File: src/rtl/cpu_pkg.sv
// Shared types and constants for the 3-stage MIPS pipeline.
package cpu_pkg;

  localparam int CPU_DATA_W = 32;
  localparam int CPU_RA_W   = 5;

  // ALU operation codes produced by the decode/control unit
  localparam logic [3:0] OP_AND   = 4'b0000;
  localparam logic [3:0] OP_OR    = 4'b0001;
  localparam logic [3:0] OP_ADD   = 4'b0010;
  localparam logic [3:0] OP_SUB   = 4'b0011;
  localparam logic [3:0] OP_SLT   = 4'b0100;
  localparam logic [3:0] OP_SRL   = 4'b0101;
  localparam logic [3:0] OP_MULT  = 4'b0110;
  localparam logic [3:0] OP_MULTU = 4'b0111;

  // Register-file write-back source; code 3 also selects the ALU result
  typedef enum logic [1:0] {
    SEL_ALU     = 2'd0,
    SEL_HI      = 2'd1,
    SEL_LO      = 2'd2,
    SEL_ALU_ALT = 2'd3
  } regsel_e;

  // Sequential multiplier control states
  typedef enum logic [1:0] {
    MULT_IDLE = 2'd0,
    MULT_BUSY = 2'd1,
    MULT_DONE = 2'd2
  } mult_state_e;

endpackage

File: src/rtl/seq_multiplier.sv
// Iterative shift-add multiplier: one partial product per cycle, signed
// operands handled as magnitudes with the sign re-applied to the result.
module seq_multiplier
  import cpu_pkg::*;
#(
  parameter int DATA_W = CPU_DATA_W
) (
  input  logic                clk,
  input  logic                rst,
  input  logic                start,
  input  logic                is_signed,
  input  logic [DATA_W-1:0]   a,
  input  logic [DATA_W-1:0]   b,
  output logic                busy,
  output logic                done,
  output logic [2*DATA_W-1:0] product
);

  localparam int CNT_W = $clog2(DATA_W);
  localparam logic [CNT_W-1:0] LAST_STEP = CNT_W'(DATA_W - 1);

  mult_state_e         state_q, state_d;
  logic [CNT_W-1:0]    count_q, count_d;
  logic [2*DATA_W-1:0] acc_q, acc_d;
  logic [2*DATA_W-1:0] mcand_q, mcand_d;
  logic [DATA_W-1:0]   mplier_q, mplier_d;
  logic                neg_q, neg_d;

  logic [DATA_W-1:0]   a_mag, b_mag;
  logic [2*DATA_W-1:0] acc_step;

  // Operand magnitudes, the next accumulator value and the signed result
  always_comb begin
    a_mag    = (is_signed && a[DATA_W-1]) ? -a : a;
    b_mag    = (is_signed && b[DATA_W-1]) ? -b : b;
    acc_step = acc_q + (mplier_q[0] ? mcand_q : '0);
    product  = neg_q ? -acc_step : acc_step;
  end

  // Next-state logic; busy is gated by reset so the stall drops at once
  always_comb begin
    state_d  = state_q;
    count_d  = count_q;
    acc_d    = acc_q;
    mcand_d  = mcand_q;
    mplier_d = mplier_q;
    neg_d    = neg_q;
    busy     = 1'b0;
    done     = 1'b0;
    case (state_q)
      MULT_IDLE: begin
        if (start) begin
          busy     = 1'b1;
          mcand_d  = {{DATA_W{1'b0}}, a_mag};
          mplier_d = b_mag;
          neg_d    = is_signed & (a[DATA_W-1] ^ b[DATA_W-1]);
          acc_d    = '0;
          count_d  = '0;
          state_d  = MULT_BUSY;
        end
      end
      MULT_BUSY: begin
        busy     = 1'b1;
        acc_d    = acc_step;
        mcand_d  = mcand_q << 1;
        mplier_d = mplier_q >> 1;
        count_d  = count_q + 1'b1;
        if (count_q == LAST_STEP) begin
          done    = 1'b1;
          state_d = MULT_DONE;
        end
      end
      MULT_DONE: state_d = MULT_IDLE;
      default:   state_d = MULT_IDLE;
    endcase
    if (rst) begin
      busy = 1'b0;
      done = 1'b0;
    end
  end

  // State and datapath registers
  always_ff @(posedge clk or posedge rst) begin
    if (rst) begin
      state_q  <= MULT_IDLE;
      count_q  <= '0;
      acc_q    <= '0;
      mcand_q  <= '0;
      mplier_q <= '0;
      neg_q    <= 1'b0;
    end else begin
      state_q  <= state_d;
      count_q  <= count_d;
      acc_q    <= acc_d;
      mcand_q  <= mcand_d;
      mplier_q <= mplier_d;
      neg_q    <= neg_d;
    end
  end

endmodule

File: src/rtl/ex_wb_stage.sv
// EX-to-WB stage: write-back register, HI/LO with sequential multiply,
// EX/fetch stall while multiplying, and the GPIO output register.
module ex_wb_stage
  import cpu_pkg::*;
#(
  parameter int DATA_W = CPU_DATA_W,
  parameter int RA_W   = CPU_RA_W
) (
  input  logic              clk,
  input  logic              rst,
  input  logic [3:0]        op_EX,
  input  logic              enhilo_EX,
  input  logic [1:0]        regsel_EX,
  input  logic              regwrite_EX,
  input  logic              rdrt_EX,
  input  logic [RA_W-1:0]   rd_EX,
  input  logic [RA_W-1:0]   rt_EX,
  input  logic [DATA_W-1:0] rs_data_EX,
  input  logic [DATA_W-1:0] rt_data_EX,
  input  logic [DATA_W-1:0] alu_result_EX,
  input  logic              gpio_out_en_EX,
  output logic              stall_EX,
  output logic              regwrite_WB,
  output logic [RA_W-1:0]   regdest_WB,
  output logic [DATA_W-1:0] writedata_WB,
  output logic [DATA_W-1:0] hi_q,
  output logic [DATA_W-1:0] lo_q,
  output logic [DATA_W-1:0] gpio_out
);

  logic                mult_busy, mult_done;
  logic [2*DATA_W-1:0] mult_product;

  logic [DATA_W-1:0]   hi_d, lo_d, gpio_d;
  logic                regwrite_wb_d;
  logic [RA_W-1:0]     regdest_wb_d;
  logic [DATA_W-1:0]   writedata_wb_d;
  logic [RA_W-1:0]     dest_ex;
  logic [DATA_W-1:0]   wb_src;

  seq_multiplier #(.DATA_W(DATA_W)) u_mult (
    .clk       (clk),
    .rst       (rst),
    .start     (enhilo_EX),
    .is_signed (op_EX == OP_MULT),
    .a         (rs_data_EX),
    .b         (rt_data_EX),
    .busy      (mult_busy),
    .done      (mult_done),
    .product   (mult_product)
  );

  assign stall_EX = mult_busy;

  // Next values for HI/LO, the WB register (bubble on stall) and GPIO
  always_comb begin
    dest_ex = rdrt_EX ? rt_EX : rd_EX;
    case (regsel_EX)
      SEL_HI:  wb_src = hi_q;
      SEL_LO:  wb_src = lo_q;
      default: wb_src = alu_result_EX;
    endcase

    hi_d = hi_q;
    lo_d = lo_q;
    if (mult_done) begin
      {hi_d, lo_d} = mult_product;
    end

    regwrite_wb_d  = 1'b0;
    regdest_wb_d   = regdest_WB;
    writedata_wb_d = writedata_WB;
    if (!stall_EX) begin
      regdest_wb_d   = dest_ex;
      writedata_wb_d = wb_src;
      regwrite_wb_d  = regwrite_EX & ~enhilo_EX & (dest_ex != '0);
    end

    gpio_d = gpio_out;
    if (gpio_out_en_EX && !stall_EX) begin
      gpio_d = rt_data_EX;
    end
  end

  // Stage registers
  always_ff @(posedge clk or posedge rst) begin
    if (rst) begin
      hi_q         <= '0;
      lo_q         <= '0;
      regwrite_WB  <= 1'b0;
      regdest_WB   <= '0;
      writedata_WB <= '0;
      gpio_out     <= '0;
    end else begin
      hi_q         <= hi_d;
      lo_q         <= lo_d;
      regwrite_WB  <= regwrite_wb_d;
      regdest_WB   <= regdest_wb_d;
      writedata_WB <= writedata_wb_d;
      gpio_out     <= gpio_d;
    end
  end

endmodule

File: config.mk
export PLATFORM = asap7
export DESIGN_NAME = ex_wb_stage
export DESIGN_NICKNAME = d
export VERILOG_FILES = /design/src/rtl/cpu_pkg.sv /design/src/rtl/seq_multiplier.sv /design/src/rtl/ex_wb_stage.sv
export SDC_FILE = /design/constraint.sdc
export NUM_CORES = 1
export LEC_CHECK = 0
export BUFFER_PORTS_ARGS = -buffer_cell BUFx2_ASAP7_75t_R
export CORE_AREA = 1 1 38.1 38.3
export CORNER = TC
export CTS_BUF_LIST = BUFx8_ASAP7_75t_R BUFx16f_ASAP7_75t_R
export DETAILED_ROUTE_END_ITERATION = 12
export DIE_AREA = 0 0 39.1 39.3
export GPL_ROUTABILITY_DRIVEN = 1
export GPL_TIMING_DRIVEN = 0
export SYNTH_ARGS = -nofsm -noshare
export SYNTH_HDL_FRONTEND = slang
export SYNTH_SLANG_ARGS = --single-unit
File: constraint.sdc
# times in ps, capacitances in fF
create_clock -name clk -period 3650 [get_ports clk]
set_input_delay 730 -clock clk [delete_from_list [all_inputs] [get_ports clk]]
set_output_delay 730 -clock clk [all_outputs]
set_load 2 [all_outputs]
**Yosys cells after proc, flatten, opt, wreduce, memory -nomap -nowiden**

Index checks and enable logic that the tools add are counted.

- Muxes and demuxes: 24
- Equal/unequal tests: 7
- Reductions and logical operators: 10
- Bitwise logic cells: 5
- Add/sub/neg operators: 5

Operators with widths:

| kind | count |
|---|---|
| $mux 64 | 4 |
| $pmux 64 s2 | 2 |
| $pmux 32 s2 | 2 |
| $mux 32 | 3 |
| $add 64x64->64 | 1 |
| $neg 32->32 | 2 |
| $neg 64->64 | 1 |
| $mux 5 | 2 |
| $pmux 5 s2 | 1 |
| $mux 1 | 6 |
| $reduce_and 2->1 | 3 |
| $add 5x1->5 const B | 1 |
| $eq 5x5->1 const B | 1 |
| $reduce_bool 5->1 | 1 |
| $eq 2x1->1 const B | 2 |
| $eq 4x3->1 const B | 1 |
| $mux 2 | 2 |
| $pmux 2 s2 | 1 |
| $and 1x1->1 | 3 |
| $logic_and 1x1->1 | 3 |
| $eq 2x2->1 const B | 1 |
| $logic_not 2->1 | 1 |
| $ne 2x1->1 const B | 1 |
| $ne 2x2->1 const B | 1 |
| other kinds (5) | 5 |

- Bits of input ports: 118
- Output and inout port bits: 135
- Word-level logic and storage cells: 63
- Register bits: 302

**Logic depth before layout (Yosys ltp)**

Gate-level depths: netlist of run 1.

- Word-level depth: 5
- Mapped depth: 25
- Mapped depth without buffers: 15

**By module**

A second synthesis of run 1 with hierarchy kept.

- Cells, all modules: 2887
- Area, all modules: 381.223 um^2

By module, submodules not included:

| module | cells each | area an instance (um^2) | instances | sequential area each (um^2) |
|---|---|---|---|---|
| seq_multiplier | 2186 | 283.537 | 1 | 63.685 |
| ex_wb_stage | 701 | 97.686 | 1 | 50.797 |

**Worst setup path after synthesis of run 1**

OpenSTA, ideal clock, no wires.

- Path kind: in2out
- Start point: in rst
- End point: out stall_EX
- Data required time: 2920.0 ps
- Slack: 975.7 ps
- Arrival time: 1944.3 ps
- Stages: 4
- Path buffers: 1
- Cells stage by stage: INVx1 NAND2x1 INVx1 BUFx2

- Word-level cells in the longest chain between the ends: 1

RTL lines:

| item | RTL line | source |
|---|---|---|
| from (decl) | ex_wb_stage.sv:10 | `input logic rst,` |
| $mux 1 | seq_multiplier.sv:76 | `if (rst) begin` |
| to (decl) | ex_wb_stage.sv:22 | `output logic stall_EX,` |

No other way between the ends.

**Final worst setup path of run 1**

Same ends and word-level chain as after synthesis.

==> impl_metrics.prom, run 1 <==
# TYPE chip_impl_metric gauge
chip_impl_info{name="run_status",value="complete, no violations"} 1
chip_impl_metric{name="clock_latency",unit="ps"} 97
chip_impl_info{name="crit_top_cell",value="BUFx2_ASAP7_75t_R"} 1
chip_impl_metric{name="use_m3",unit="%"} 18.6
chip_impl_metric{name="post_cts_sizing",unit=""} 0
chip_impl_info{name="cp_slowest_cell",value="NAND2x1_ASAP7_75t_R"} 1
chip_impl_metric{name="detailed_place_hpwl",unit="um"} 10100
chip_impl_metric{name="synth.lib_cells_used.distinct",unit=""} 51
chip_impl_metric{name="grt_pass1_wl",unit="um"} 17800
chip_impl_metric{name="initial_core_util",unit="%"} 29.9
chip_impl_metric{name="grt_start_max_net_pins",unit=""} 60
chip_impl_metric{name="synthArstFlopShare",unit="%"} 100
chip_impl_metric{name="sw_frac_of_total",unit="%"} 48.5
chip_impl_metric{name="power_density",unit="mW/mm^2"} 2100
chip_impl_metric{name="worst_pin_slew",unit="ps"} 137
chip_impl_metric{name="firstDrtPassIters",unit=""} 6
chip_impl_metric{name="number_of_placement_rows",unit=""} 137
chip_impl_info{name="worstSetupStartpointType",value="input pin"} 1
chip_impl_metric{name="clock_skew",unit="ps"} 9.97
chip_impl_info{name="timing.hold.worst.class",value="reg2reg"} 1
chip_impl_metric{name="timing.critical_path.required",unit="ps"} 2920
chip_impl_info{name="setup.worst_path.class",value="in2out"} 1
chip_impl_metric{name="timing.critical_path.buf_inv",unit=""} 6
chip_impl_metric{name="grt_use_m4",unit="%"} 2.73
chip_impl_metric{name="die_y",unit="um"} 39.3
chip_impl_metric{name="max_stage_delay",unit="ps"} 67
chip_impl_metric{name="synthesis.area",unit="um^2"} 410
chip_impl_metric{name="timing.final.setup_violations",unit=""} 0
chip_impl_metric{name="drt-vias-per-instance",unit=""} 8.21
chip_impl_metric{name="routed_wire_length_per_instance",unit="um"} 3.09
chip_impl_metric{name="route.detailed.drc",unit=""} 0
chip_impl_metric{name="fmax",unit="MHz"} 557
chip_impl_metric{name="place.port_buffers",unit=""} 250
chip_impl_info{name="critical_path.top_delay_family",value="buffers and inverters"} 1
chip_impl_metric{name="layout-area-overhead-vs-synth",unit="%"} 12.7
chip_impl_metric{name="syn_avg_cell_area",unit="um^2"} 0.133
chip_impl_metric{name="fp.dieW",unit="um"} 39.1
chip_impl_metric{name="global_route.usage.m2",unit="%"} 23.1
chip_impl_metric{name="yosysWarningCount",unit=""} 1
chip_impl_metric{name="maximum_clock_path_buffer_count",unit=""} 3
chip_impl_info{name="ys_dominant_reg_cell",value="DFFASRHQNx1_ASAP7_75t_R"} 1
chip_impl_metric{name="comb_power_share",unit="%"} 72.7
chip_impl_metric{name="critical_path_arrival",unit="ps"} 1065
chip_impl_metric{name="pwr-share-seq",unit="%"} 19.0
chip_impl_metric{name="setup_tns_final",unit="ps"} 0
chip_impl_metric{name="slew_headroom",unit="%"} 57.1
chip_impl_metric{name="synth_cells",unit=""} 3081
chip_impl_metric{name="cts-buffers-inserted",unit=""} 20
chip_impl_metric{name="finalHoldViolations",unit=""} 0
chip_impl_metric{name="first_global_vias",unit=""} 28200
chip_impl_info{name="cp-end-kind",value="primary output"} 1
chip_impl_metric{name="boundaryPins",unit=""} 253
chip_impl_metric{name="min_period",unit="ps"} 1795
chip_impl_metric{name="p_sw",unit="uW"} 471
chip_impl_metric{name="clk_pin_slew",unit="ps"} 16
chip_impl_metric{name="cts_num_sinks",unit=""} 302
chip_impl_metric{name="finalCoreUtilization",unit="%"} 33.7
chip_impl_metric{name="max_cap_violations",unit=""} 0
chip_impl_metric{name="postCtsSetupRepairBufs",unit=""} 0
chip_impl_info{name="grt_busiest_layer",value="M2"} 1
chip_impl_metric{name="placed_insts",unit=""} 3981
chip_impl_info{name="ctsRootBufferMaster",value="BUFx8_ASAP7_75t_R"} 1
chip_impl_metric{name="htree_levels",unit=""} 1
chip_impl_metric{name="leakage_power_of_the_design",unit="uW"} 0.337
chip_impl_metric{name="max_fo_critical_path",unit=""} 59
chip_impl_metric{name="global_route.overflow_total",unit=""} 0
chip_impl_metric{name="drtIter0Drc",unit=""} 778
chip_impl_metric{name="clockPowerShare",unit="%"} 8.3
chip_impl_metric{name="route.antenna.remaining_nets",unit=""} 0
chip_impl_info{name="setup_repair_after_global_routing_missed_its_margin",value="false"} 1
chip_impl_metric{name="cts_hold_buffers",unit=""} 0
chip_impl_metric{name="num_vias",unit=""} 33000
chip_impl_info{name="path_cells",value="BUFx2 -> INVx4 -> BUFx24 -> NAND2x1 -> INVx1 -> BUFx2 -> BUFx2"} 1
chip_impl_metric{name="instances_no_fill",unit=""} 4017
chip_impl_metric{name="insertedDiodeCount",unit=""} 0
chip_impl_info{name="tritoncts",value="built"} 1
chip_impl_metric{name="place.gp.congestion",unit=""} 0.633
chip_impl_metric{name="vdd_ir_drop_max",unit="mV"} 0.576
chip_impl_metric{name="ys_seq_area_share",unit="%"} 27.9
chip_impl_metric{name="fraction_of_final_layout_cells_with_drive_strength_greater_than_1",unit="%"} 40.1
chip_impl_metric{name="period_share",unit="%"} 49.2
chip_impl_metric{name="die-area",unit="mm^2"} 0.00154
chip_impl_metric{name="fin_nets",unit=""} 3779
chip_impl_metric{name="slew_viol_final",unit=""} 0
chip_impl_metric{name="synth_register_bits",unit=""} 302
chip_impl_metric{name="finalWirelength",unit="um"} 12400
chip_impl_metric{name="grt_use_total",unit="%"} 9.38
chip_impl_metric{name="intPower",unit="uW"} 500
chip_impl_metric{name="placeable_core_region",unit="mm^2"} 0.00137
[worst paths after layout]
check | startpoint | end | slack (ps) | depth (start not counted)
worst min register to register | writedata_WB[26] | writedata_WB[26] | 56 | 1
min in group asynchronous | rst | u_mult.count_q[2] | 665 | 2
worst max-delay path | rst | stall_EX | 1855 | 7
worst min-delay path | writedata_WB[26] | writedata_WB[26] | 56 | 1
worst max register to register | u_mult.mplier_q[0] | hi_q[22] | 2616 | 25
max in group asynchronous | rst | writedata_WB[4] | 2739 | 6
[registers in the layout, summed over array words and instances, names as in the netlist, 2 cells and up]
signal and flops:
regdest_WB 5, gpio_out 32, lo_q 32, hi_q 32
u_mult.acc_q 64, u_mult.mcand_q 64, writedata_WB 32, u_mult.state_q 2
u_mult.count_q 5, u_mult.mplier_q 32
[Yosys cell counts (all sizes together), types with 101 or more instances]
cell type	n	area, um^2
OR2	101	8.84
OA211	145	16.9
AND2	140	12.3
INV	238	10.4
OR3	103	9.01
OAI22	111	16.2
AO21	213	18.7
BUF	246	19.2
NAND2	224	19.7
OA21	134	13.7
DFFASRHQN	302	114
AND3	120	10.5
XNOR2	184	29.6
NOR2	114	10.1
AOI21	107	12.5
[through the flow]
| stage | area, um^2 | power, uW | hold slack, ps | setup WS, ps |
|---|---|---|---|---|
| after floorplan | 423 | 761 | 54.1 | 976 |
| after global routing | 462 | 1000 | 57.4 | 1834 |
| after CTS | 462 | 967 | 56.4 | 1857 |
| after detailed placement | 454 | 887 | 56.7 | 1857 |
| after global placement | 451 | 885 | 56.3 | 402 |
| final | 462 | 972 | 55.7 | 1855 |
[cells in the final DEF, fill, tap and decap left out, drive strengths merged, types with 70 or more instances in the layout]
cell type and n:
BUF 526, INV 248, OA21 134, OA211 145, XOR2 90, NOR2 114
AOI21 107, AND2 140, OAI22 111, DFFASRHQN 302, TIEHI 302, OAI21 84
AO21 213, XNOR2 184, AND4 85, AND3 120, NAND2 224, OR3 103
AO31 70, OR2 101
[per-layer routing]
metal,vias up,wire (um)
M1,11800,-
M2,18900,4860
M3,2142,5790
M4,183,1480
M5,0,293
M6,0,0
M7,-,0
[final cells by class]
cell class / instances / area (um^2)
well taps: 343 / 10.0
flip-flops and latches: 302 / 114
clock buffers: 24 / 6.82
tie cells: 302 / 13.2
repair buffers: 256 / 20.7
clock inverters: 12 / 1.43
fillers: 6501 / 908
inverters: 238 / 10.5
multi-input cells: 2294 / 266
plain buffers: 246 / 19.2
[cells by family (layout without fill, tap and decap cells)]
group | Yosys count | count (layout) | synth area share [%]
AOI/OAI and AO/OA | 1024 | 1024 | 31.1
and+or+nand+nor | 965 | 965 | 21.9
buffers and inverters | 484 | 776 | 7.22
DFF | 302 | 302 | 27.9
xor gates and xnor gates | 274 | 274 | 10.7
adders and majority gates | 31 | 31 | 1.01
other | 1 | 302 | 0.0107
[worst register-to-register path, delay by kind of cell (launching register included)]
kind | cells | stage delay (ps)
buffers and inverters | 11 | 396
and+or+nand+nor | 8 | 339
AOI/OAI and AO/OA | 5 | 166
DFF | 1 | 68
adders and majority gates | 1 | 43
[power by group through the flow]
stage / logic [uW] / registers [uW] / clock network [uW]
5_1_grt: 732 / 187 / 84.4
3_5_place_dp: 700 / 187 / 0
2_1_floorplan: 579 / 181 / 0
4_1_cts: 701 / 185 / 81.5
3_3_place_gp: 696 / 189 / 0
6_report: 707 / 185 / 80.4
Power figures use the tool's default switching activity.
==> run 2, diff against run 1 <==
- clock period: 3650 -> 1880 ps (I/O delays scaled with it)
==> run 2 against run 1 <==
Net effect: worst setup slack worse by 1000 ps; wire length about the same; die area stayed put; utilization decreased by 0.12 points; total power is 94% higher; critical path depth is 18 higher; largest power group unchanged; sequential power rose by 94%; combinational power rose by 94%; sequential cell count stayed put.
==> impl_metrics.prom, run 2 (synthesized netlist as in run 1, its figures left out) <==
# TYPE chip_impl_metric gauge
chip_impl_metric{name="multi_input_gate_area",unit="um^2"} 266
chip_impl_metric{name="intPower",unit="uW"} 968
chip_impl_metric{name="clockPowerShare",unit="%"} 8.1
chip_impl_metric{name="fraction_of_final_layout_cells_with_drive_strength_greater_than_1",unit="%"} 39.9
chip_impl_metric{name="use_m3",unit="%"} 18.4
chip_impl_metric{name="cts-buffers-inserted",unit=""} 20
chip_impl_metric{name="worst_pin_slew",unit="ps"} 226
chip_impl_info{name="run_status",value="complete, no violations"} 1
chip_impl_info{name="setup.worst_path.class",value="reg2reg"} 1
chip_impl_metric{name="first_global_vias",unit=""} 28100
chip_impl_metric{name="dpl_cell_area",unit="um^2"} 452
chip_impl_metric{name="grt_pass1_wl",unit="um"} 17700
chip_impl_metric{name="cts_num_sinks",unit=""} 302
chip_impl_metric{name="sequential_cell_area",unit="um^2"} 114
chip_impl_metric{name="postCtsSetupRepairBufs",unit=""} 0
chip_impl_info{name="grt_busiest_layer",value="M2"} 1
chip_impl_metric{name="number_of_placement_rows",unit=""} 137
chip_impl_metric{name="period_share",unit="%"} 55.5
chip_impl_metric{name="finalWirelength",unit="um"} 12400
chip_impl_metric{name="grt_use_m4",unit="%"} 2.74
chip_impl_metric{name="leakage_power_of_the_design",unit="uW"} 0.335
chip_impl_metric{name="drt-vias-per-instance",unit=""} 8.21
chip_impl_metric{name="max_fo_critical_path",unit=""} 10
chip_impl_metric{name="place.port_buffers",unit=""} 250
chip_impl_metric{name="sw_frac_of_total",unit="%"} 48.5
chip_impl_metric{name="clk_pin_slew",unit="ps"} 17
chip_impl_metric{name="min_period",unit="ps"} 1044
chip_impl_metric{name="boundaryPins",unit=""} 253
chip_impl_info{name="regs_by_ff_count",value="u_mult.acc_q (64), u_mult.mcand_q (64)"} 1
chip_impl_metric{name="timing.final.setup_violations",unit=""} 0
chip_impl_metric{name="fmax",unit="MHz"} 958
chip_impl_metric{name="p_sw",unit="uW"} 912
chip_impl_metric{name="clock_latency",unit="ps"} 98
chip_impl_metric{name="pwr-share-seq",unit="%"} 19.1
chip_impl_metric{name="route.antenna.remaining_nets",unit=""} 0
chip_impl_metric{name="slew_viol_final",unit=""} 0
chip_impl_metric{name="setup_tns_final",unit="ps"} 0
chip_impl_metric{name="fin_nets",unit=""} 3776
chip_impl_metric{name="htree_levels",unit=""} 1
chip_impl_info{name="timing.hold.worst.class",value="reg2reg"} 1
chip_impl_metric{name="power_density",unit="mW/mm^2"} 4090
chip_impl_metric{name="num_vias",unit=""} 33000
chip_impl_metric{name="insertedDiodeCount",unit=""} 0
chip_impl_metric{name="fin_ws",unit="ps"} 836
chip_impl_info{name="worstSetupStartpointType",value="flop"} 1
chip_impl_info{name="layout_commonest_cell",value="BUFx2_ASAP7_75t_R"} 1
chip_impl_metric{name="routed_wire_length_per_instance",unit="um"} 3.10
chip_impl_metric{name="global_route.overflow_total",unit=""} 0
chip_impl_metric{name="critical_path_arrival",unit="ps"} 1117
chip_impl_metric{name="die_y",unit="um"} 39.3
chip_impl_metric{name="filler_cell_count",unit=""} 6458
chip_impl_metric{name="maximum_clock_path_buffer_count",unit=""} 3
chip_impl_metric{name="comb_power_share",unit="%"} 72.9
chip_impl_metric{name="die-area",unit="mm^2"} 0.00154
chip_impl_metric{name="clock_skew",unit="ps"} 11.8
chip_impl_metric{name="firstDrtPassIters",unit=""} 5
chip_impl_metric{name="layout.cell_area.non_filler",unit="um^2"} 460
chip_impl_info{name="setup_repair_after_global_routing_missed_its_margin",value="false"} 1
chip_impl_info{name="cp-end-kind",value="flop"} 1
chip_impl_metric{name="fp.dieW",unit="um"} 39.1
chip_impl_metric{name="route.detailed.drc",unit=""} 0
chip_impl_metric{name="timing.critical_path.required",unit="ps"} 1953
chip_impl_metric{name="dp_worst_setup_slack",unit="ps"} 842
chip_impl_metric{name="drtIter0Drc",unit=""} 727
chip_impl_metric{name="instances_no_fill",unit=""} 4014
chip_impl_metric{name="slew_headroom",unit="%"} 29.3
chip_impl_info{name="layout_common_cells",value="BUFx2_ASAP7_75t_R, DFFASRHQNx1_ASAP7_75t_R, TIEHIx1_ASAP7_75t_R"} 1
chip_impl_metric{name="initial_core_util",unit="%"} 29.9
chip_impl_metric{name="global_route.usage.m2",unit="%"} 23.0
chip_impl_metric{name="place.gp.congestion",unit=""} 0.635
chip_impl_metric{name="finalHoldViolations",unit=""} 0
chip_impl_metric{name="cts_hold_buffers",unit=""} 0
chip_impl_metric{name="placed_insts",unit=""} 3978
chip_impl_metric{name="placeable_core_region",unit="mm^2"} 0.00137
chip_impl_info{name="tritoncts",value="built"} 1
chip_impl_metric{name="detailed_place_hpwl",unit="um"} 10100
chip_impl_metric{name="vdd_ir_drop_max",unit="mV"} 1.17
chip_impl_metric{name="post_cts_sizing",unit=""} 0
chip_impl_info{name="ctsRootBufferMaster",value="BUFx8_ASAP7_75t_R"} 1
chip_impl_metric{name="grt_use_total",unit="%"} 9.34
chip_impl_metric{name="grt_start_max_net_pins",unit=""} 88
chip_impl_metric{name="finalCoreUtilization",unit="%"} 33.6
chip_impl_metric{name="max_cap_violations",unit=""} 0
chip_impl_metric{name="layout-area-overhead-vs-synth",unit="%"} 12.3
-- run 2: metrics by stage --
step | total power, uW | hold WS [ps]
after global routing | 1940 | 57.3
after CTS | 1870 | 56.3
after global placement | 1720 | 56.3
final | 1880 | 55.6
after detailed placement | 1720 | 56.7
after floorplan | 1470 | 54.1
-- run 2: power groups by stage --
stage                     sequential, uW  clock, uW  combinational [uW]
final                                359        152                1370
after detailed placement             363          0                1360
after CTS                            359        153                1360
after global placement               365          0                1350
after floorplan                      351          0                1120
after global routing                 364        159                1420
-- run 2: path summary, 6_finish.rpt --
kind | slack [ps] | depth (start not counted) | start | to
hold / removal | 56 | 1 | writedata_WB[26] | writedata_WB[26]
setup / recovery | 836 | 25 | u_mult.mplier_q[0] | hi_q[22]
max in group asynchronous | 1314 | 5 | rst | lo_q[18]
hold reg to reg | 56 | 1 | writedata_WB[26] | writedata_WB[26]
min in group asynchronous | 303 | 2 | rst | u_mult.state_q[0]
setup reg to reg | 836 | 25 | u_mult.mplier_q[0] | hi_q[22]
-- run 2: critical path: stages, from the launching register on --
cell and delay [ps]:
DFFASRHQNx1_ASAP7_75t_R 68, BUFx12f_ASAP7_75t_R 28, BUFx12f_ASAP7_75t_R 22, BUFx4f_ASAP7_75t_R 37, BUFx6f_ASAP7_75t_R 32, BUFx4f_ASAP7_75t_R 35
BUFx4f_ASAP7_75t_R 40, BUFx3_ASAP7_75t_R 41, BUFx2_ASAP7_75t_R 48, OR2x2_ASAP7_75t_R 33, BUFx2_ASAP7_75t_R 22, FAx1_ASAP7_75t_R 42
INVx1_ASAP7_75t_R 37, AOI211x1_ASAP7_75t_R 26, OR3x1_ASAP7_75t_R 36, AO21x1_ASAP7_75t_R 33, AO221x1_ASAP7_75t_R 30, BUFx2_ASAP7_75t_R 32
AOI211x1_ASAP7_75t_R 51, OR3x1_ASAP7_75t_R 48, NAND2x1_ASAP7_75t_R 43, AND5x1_ASAP7_75t_R 56, AND4x2_ASAP7_75t_R 53, AND4x1_ASAP7_75t_R 42
OR4x1_ASAP7_75t_R 21, OA211x2_ASAP7_75t_R 27
-- run 2: routing by layer --
metal | wire length [um] | part of all wire, %
M2 | 4880 | 39
M3 | 5790 | 47
M4 | 1490 | 12
M5 | 274 | 2.2
M6 | 6 | 0.048
M7 | 0 | 0
-- run 2: area by class of cell --
class	count	area share (%)
Buffer	246	4.16
Timing Repair Buffer	253	4.25
Tie cell	302	2.87
Multi-Input combinational cell	2294	57.7
Clock buffer	23	1.44
Clock inverter	13	0.228
Sequential cell	302	24.9
Tap cell	343	2.17
Inverter	238	2.28
==> run 3, diff against run 2 <==
- clock period: 1880 -> 930 ps (I/O delays scaled with it)
==> run 3 against run 2 <==
Net effect: via count is 0.20% lower; maximum frequency is 20% higher; first-iteration DRC count is 0.41% lower; count of clock-buffer cells in the layout is 2 lower.
==> impl_metrics.prom, run 3 (synthesized netlist as in run 1, its figures left out) <==
# TYPE chip_impl_metric gauge
chip_impl_metric{name="detailed_place_hpwl",unit="um"} 10100
chip_impl_metric{name="clk_pin_slew",unit="ps"} 18
chip_impl_info{name="run_status",value="complete, no violations"} 1
chip_impl_info{name="layout_common_cells",value="BUFx2_ASAP7_75t_R, DFFASRHQNx1_ASAP7_75t_R, TIEHIx1_ASAP7_75t_R"} 1
chip_impl_info{name="setup.worst_path.class",value="reg2reg"} 1
chip_impl_metric{name="clock_skew",unit="ps"} 11.0
chip_impl_info{name="cp-end-kind",value="flop"} 1
chip_impl_metric{name="htree_levels",unit=""} 1
chip_impl_metric{name="min_period",unit="ps"} 870
chip_impl_metric{name="drt-vias-per-instance",unit=""} 8.20
chip_impl_metric{name="drtIter0Drc",unit=""} 724
chip_impl_metric{name="place.port_buffers",unit=""} 250
chip_impl_metric{name="fp.dieW",unit="um"} 39.1
chip_impl_metric{name="num_vias",unit=""} 32900
chip_impl_metric{name="boundaryPins",unit=""} 253
chip_impl_info{name="critPathLaunch",value="u_mult.mplier_q[0]"} 1
chip_impl_metric{name="cts-buffers-inserted",unit=""} 20
chip_impl_info{name="layout_commonest_cell",value="BUFx2_ASAP7_75t_R"} 1
chip_impl_info{name="timing.hold.worst.class",value="reg2reg"} 1
chip_impl_metric{name="finalWirelength",unit="um"} 12300
chip_impl_metric{name="filler_cell_count",unit=""} 6461
chip_impl_metric{name="route.antenna.remaining_nets",unit=""} 0
chip_impl_metric{name="m3RoutedLength",unit="um"} 5780
chip_impl_metric{name="place.gp.congestion",unit=""} 0.637
chip_impl_metric{name="timing.critical_path.required",unit="ps"} 1004
chip_impl_metric{name="die-area",unit="mm^2"} 0.00154
chip_impl_metric{name="dpl_cell_area",unit="um^2"} 453
chip_impl_metric{name="sequential_cell_area",unit="um^2"} 114
chip_impl_metric{name="finalCoreUtilization",unit="%"} 33.6
chip_impl_metric{name="first_global_vias",unit=""} 28200
chip_impl_metric{name="route.detailed.drc",unit=""} 0
chip_impl_metric{name="post_cts_sizing",unit=""} 0
chip_impl_info{name="ctsRootBufferMaster",value="BUFx8_ASAP7_75t_R"} 1
chip_impl_metric{name="fraction_of_final_layout_cells_with_drive_strength_greater_than_1",unit="%"} 40.0
chip_impl_metric{name="die_y",unit="um"} 39.3
chip_impl_info{name="cp_slowest_cell",value="DFFASRHQNx1_ASAP7_75t_R"} 1
chip_impl_metric{name="grt_start_max_net_pins",unit=""} 106
chip_impl_metric{name="layout-area-overhead-vs-synth",unit="%"} 12.5
chip_impl_metric{name="postCtsSetupRepairBufs",unit=""} 0
chip_impl_metric{name="wl_m4",unit="um"} 1430
chip_impl_info{name="worstSetupStartpointType",value="flop"} 1
chip_impl_metric{name="insertedDiodeCount",unit=""} 0
chip_impl_info{name="tritoncts",value="built"} 1
chip_impl_metric{name="firstDrtPassIters",unit=""} 5
chip_impl_info{name="regs_by_ff_count",value="u_mult.acc_q (64), u_mult.mcand_q (64)"} 1
chip_impl_metric{name="routedLengthm2",unit="um"} 4880
chip_impl_metric{name="multi_input_gate_area",unit="um^2"} 266
chip_impl_metric{name="finalHoldViolations",unit=""} 0
chip_impl_metric{name="leakage_power_of_the_design",unit="uW"} 0.335
chip_impl_metric{name="timing.final.setup_violations",unit=""} 0
chip_impl_metric{name="placeable_core_region",unit="mm^2"} 0.00137
chip_impl_metric{name="global_route.overflow_total",unit=""} 0
chip_impl_metric{name="layout.cell_area.non_filler",unit="um^2"} 461
chip_impl_info{name="regToRegStartpoint",value="u_mult.mplier_q[0]"} 1
chip_impl_metric{name="max_cap_violations",unit=""} 0
chip_impl_metric{name="initial_core_util",unit="%"} 29.9
chip_impl_metric{name="final.hold.worst_slack",unit="ps"} 55.9
chip_impl_metric{name="vdd_ir_drop_max",unit="mV"} 2.58
chip_impl_info{name="launch_instance_of_the_worst_min_delay_path",value="writedata_WB[26]"} 1
chip_impl_metric{name="cts_num_sinks",unit=""} 302
chip_impl_metric{name="critical_path_arrival",unit="ps"} 943
chip_impl_metric{name="fin_nets",unit=""} 3772
chip_impl_metric{name="slew_headroom",unit="%"} 23.1
chip_impl_info{name="path_cells",value="BUFx12f -> BUFx12f -> BUFx4f -> BUFx6f -> OR2x2 -> BUFx2 -> FAx1 -> INVx1 -> AOI211x1 -> OR3x1 -> AO21x1 -> AO221x1 -> BUFx2 -> AOI211x1 -> OR3x1 -> NAND2x1 -> AND5x1 -> AND4x2 -> AND4x1 -> OR4x1 -> OA211x2"} 1
chip_impl_metric{name="period_share",unit="%"} 93.5
chip_impl_metric{name="clock_latency",unit="ps"} 97
chip_impl_metric{name="max_fo_critical_path",unit=""} 46
chip_impl_metric{name="worst_pin_slew",unit="ps"} 246
chip_impl_metric{name="fmax",unit="MHz"} 1150
chip_impl_metric{name="routed_wire_length_per_instance",unit="um"} 3.08
chip_impl_metric{name="maximum_clock_path_buffer_count",unit=""} 3
chip_impl_metric{name="grt_pass1_wl",unit="um"} 17700
chip_impl_metric{name="max_stage_delay",unit="ps"} 68
chip_impl_metric{name="power_density",unit="mW/mm^2"} 8270
chip_impl_info{name="setup_repair_after_global_routing_missed_its_margin",value="false"} 1
chip_impl_metric{name="grt_use_total",unit="%"} 9.30
chip_impl_metric{name="slew_viol_final",unit=""} 0
chip_impl_metric{name="number_of_placement_rows",unit=""} 137
==> run 3: cell types whose count changed in the layout (fill, tap and decap cells not counted), moves of 2 or more <==
cell / before / now
INVx1_ASAP7_75t_R: 243 / 237
CKINVDCx5p33_ASAP7_75t_R: 0 / 3
INVx6_ASAP7_75t_R: 1 / 4
BUFx4f_ASAP7_75t_R: 4 / 2
BUFx8_ASAP7_75t_R: 5 / 3
==> run 3: worst max-delay path: cells and delay by family (launching register included) <==
family | cells | cell delay (ps)
AOI/OAI and AO/OA | 5 | 168
adders and majority gates | 1 | 43
buffers and inverters | 7 | 209
DFF | 1 | 68
and+or+nand+nor | 8 | 335
==> run 3: per-layer routing <==
metal  vias up  track usage (%)  part of all wire, %
M1       11800                -                    -
M2       18800             23.1                   40
M3        2106             18.4                   47
M4         137             2.61                   12
M5           2             1.22                  2.0
M6           0                0                    0
M7           -                0                    0
==> run 3: stage by stage <==
stage / setup slack (ps) / std cells / TNS (ps) / power (uW)
global placement: -192 / 3975 / -3363 / 3470
global route: 28.5 / 4010 / 0 / 3930
floorplan: 72.6 / 3382 / 0 / 2980
finish: 60.4 / 4010 / 0 / 3810
detailed placement: -79.8 / 3978 / -1431 / 3480
CTS: 21.2 / 4011 / 0 / 3790
==> run 3: cell type report <==
class,count,share of cell area [%]
Timing Repair Buffer,253,4.24
Inverter,238,2.29
Buffer,242,4.07
Clock buffer,21,1.37
Tap cell,343,2.17
Sequential cell,302,24.8
Tie cell,302,2.87
Multi-Input combinational cell,2294,57.6
Clock inverter,15,0.519
==> run 3: what timing repair did <==
| action | 4_1_cts | 5_1_grt |
|---|---|---|
| endpoints found under the setup margin | 40 | 1 |
| hold buffers | 0 | 0 |
| pin swaps | 0 | 0 |
==> run 3: worst paths after layout <==
| kind | cells past startpoint | to | slack [ps] |
|---|---|---|---|
| worst max-delay path | 21 | hi_q[22] | 60 |
| worst min-delay path | 1 | writedata_WB[26] | 56 |
| worst max register to register | 21 | hi_q[22] | 60 |
| worst min register to register | 1 | writedata_WB[26] | 56 |
| max in group asynchronous | 5 | writedata_WB[14] | 571 |
| min in group asynchronous | 2 | u_mult.mplier_q[30] | 114 |
==> run 3: power by group <==
part / switching [uW] / total [uW] / leakage (uW) / internal, uW
clock: 164 / 317 / 0.0119 / 154
sequential: 121 / 725 / 0.0517 / 604
combinational: 1570 / 2770 / 0.271 / 1190
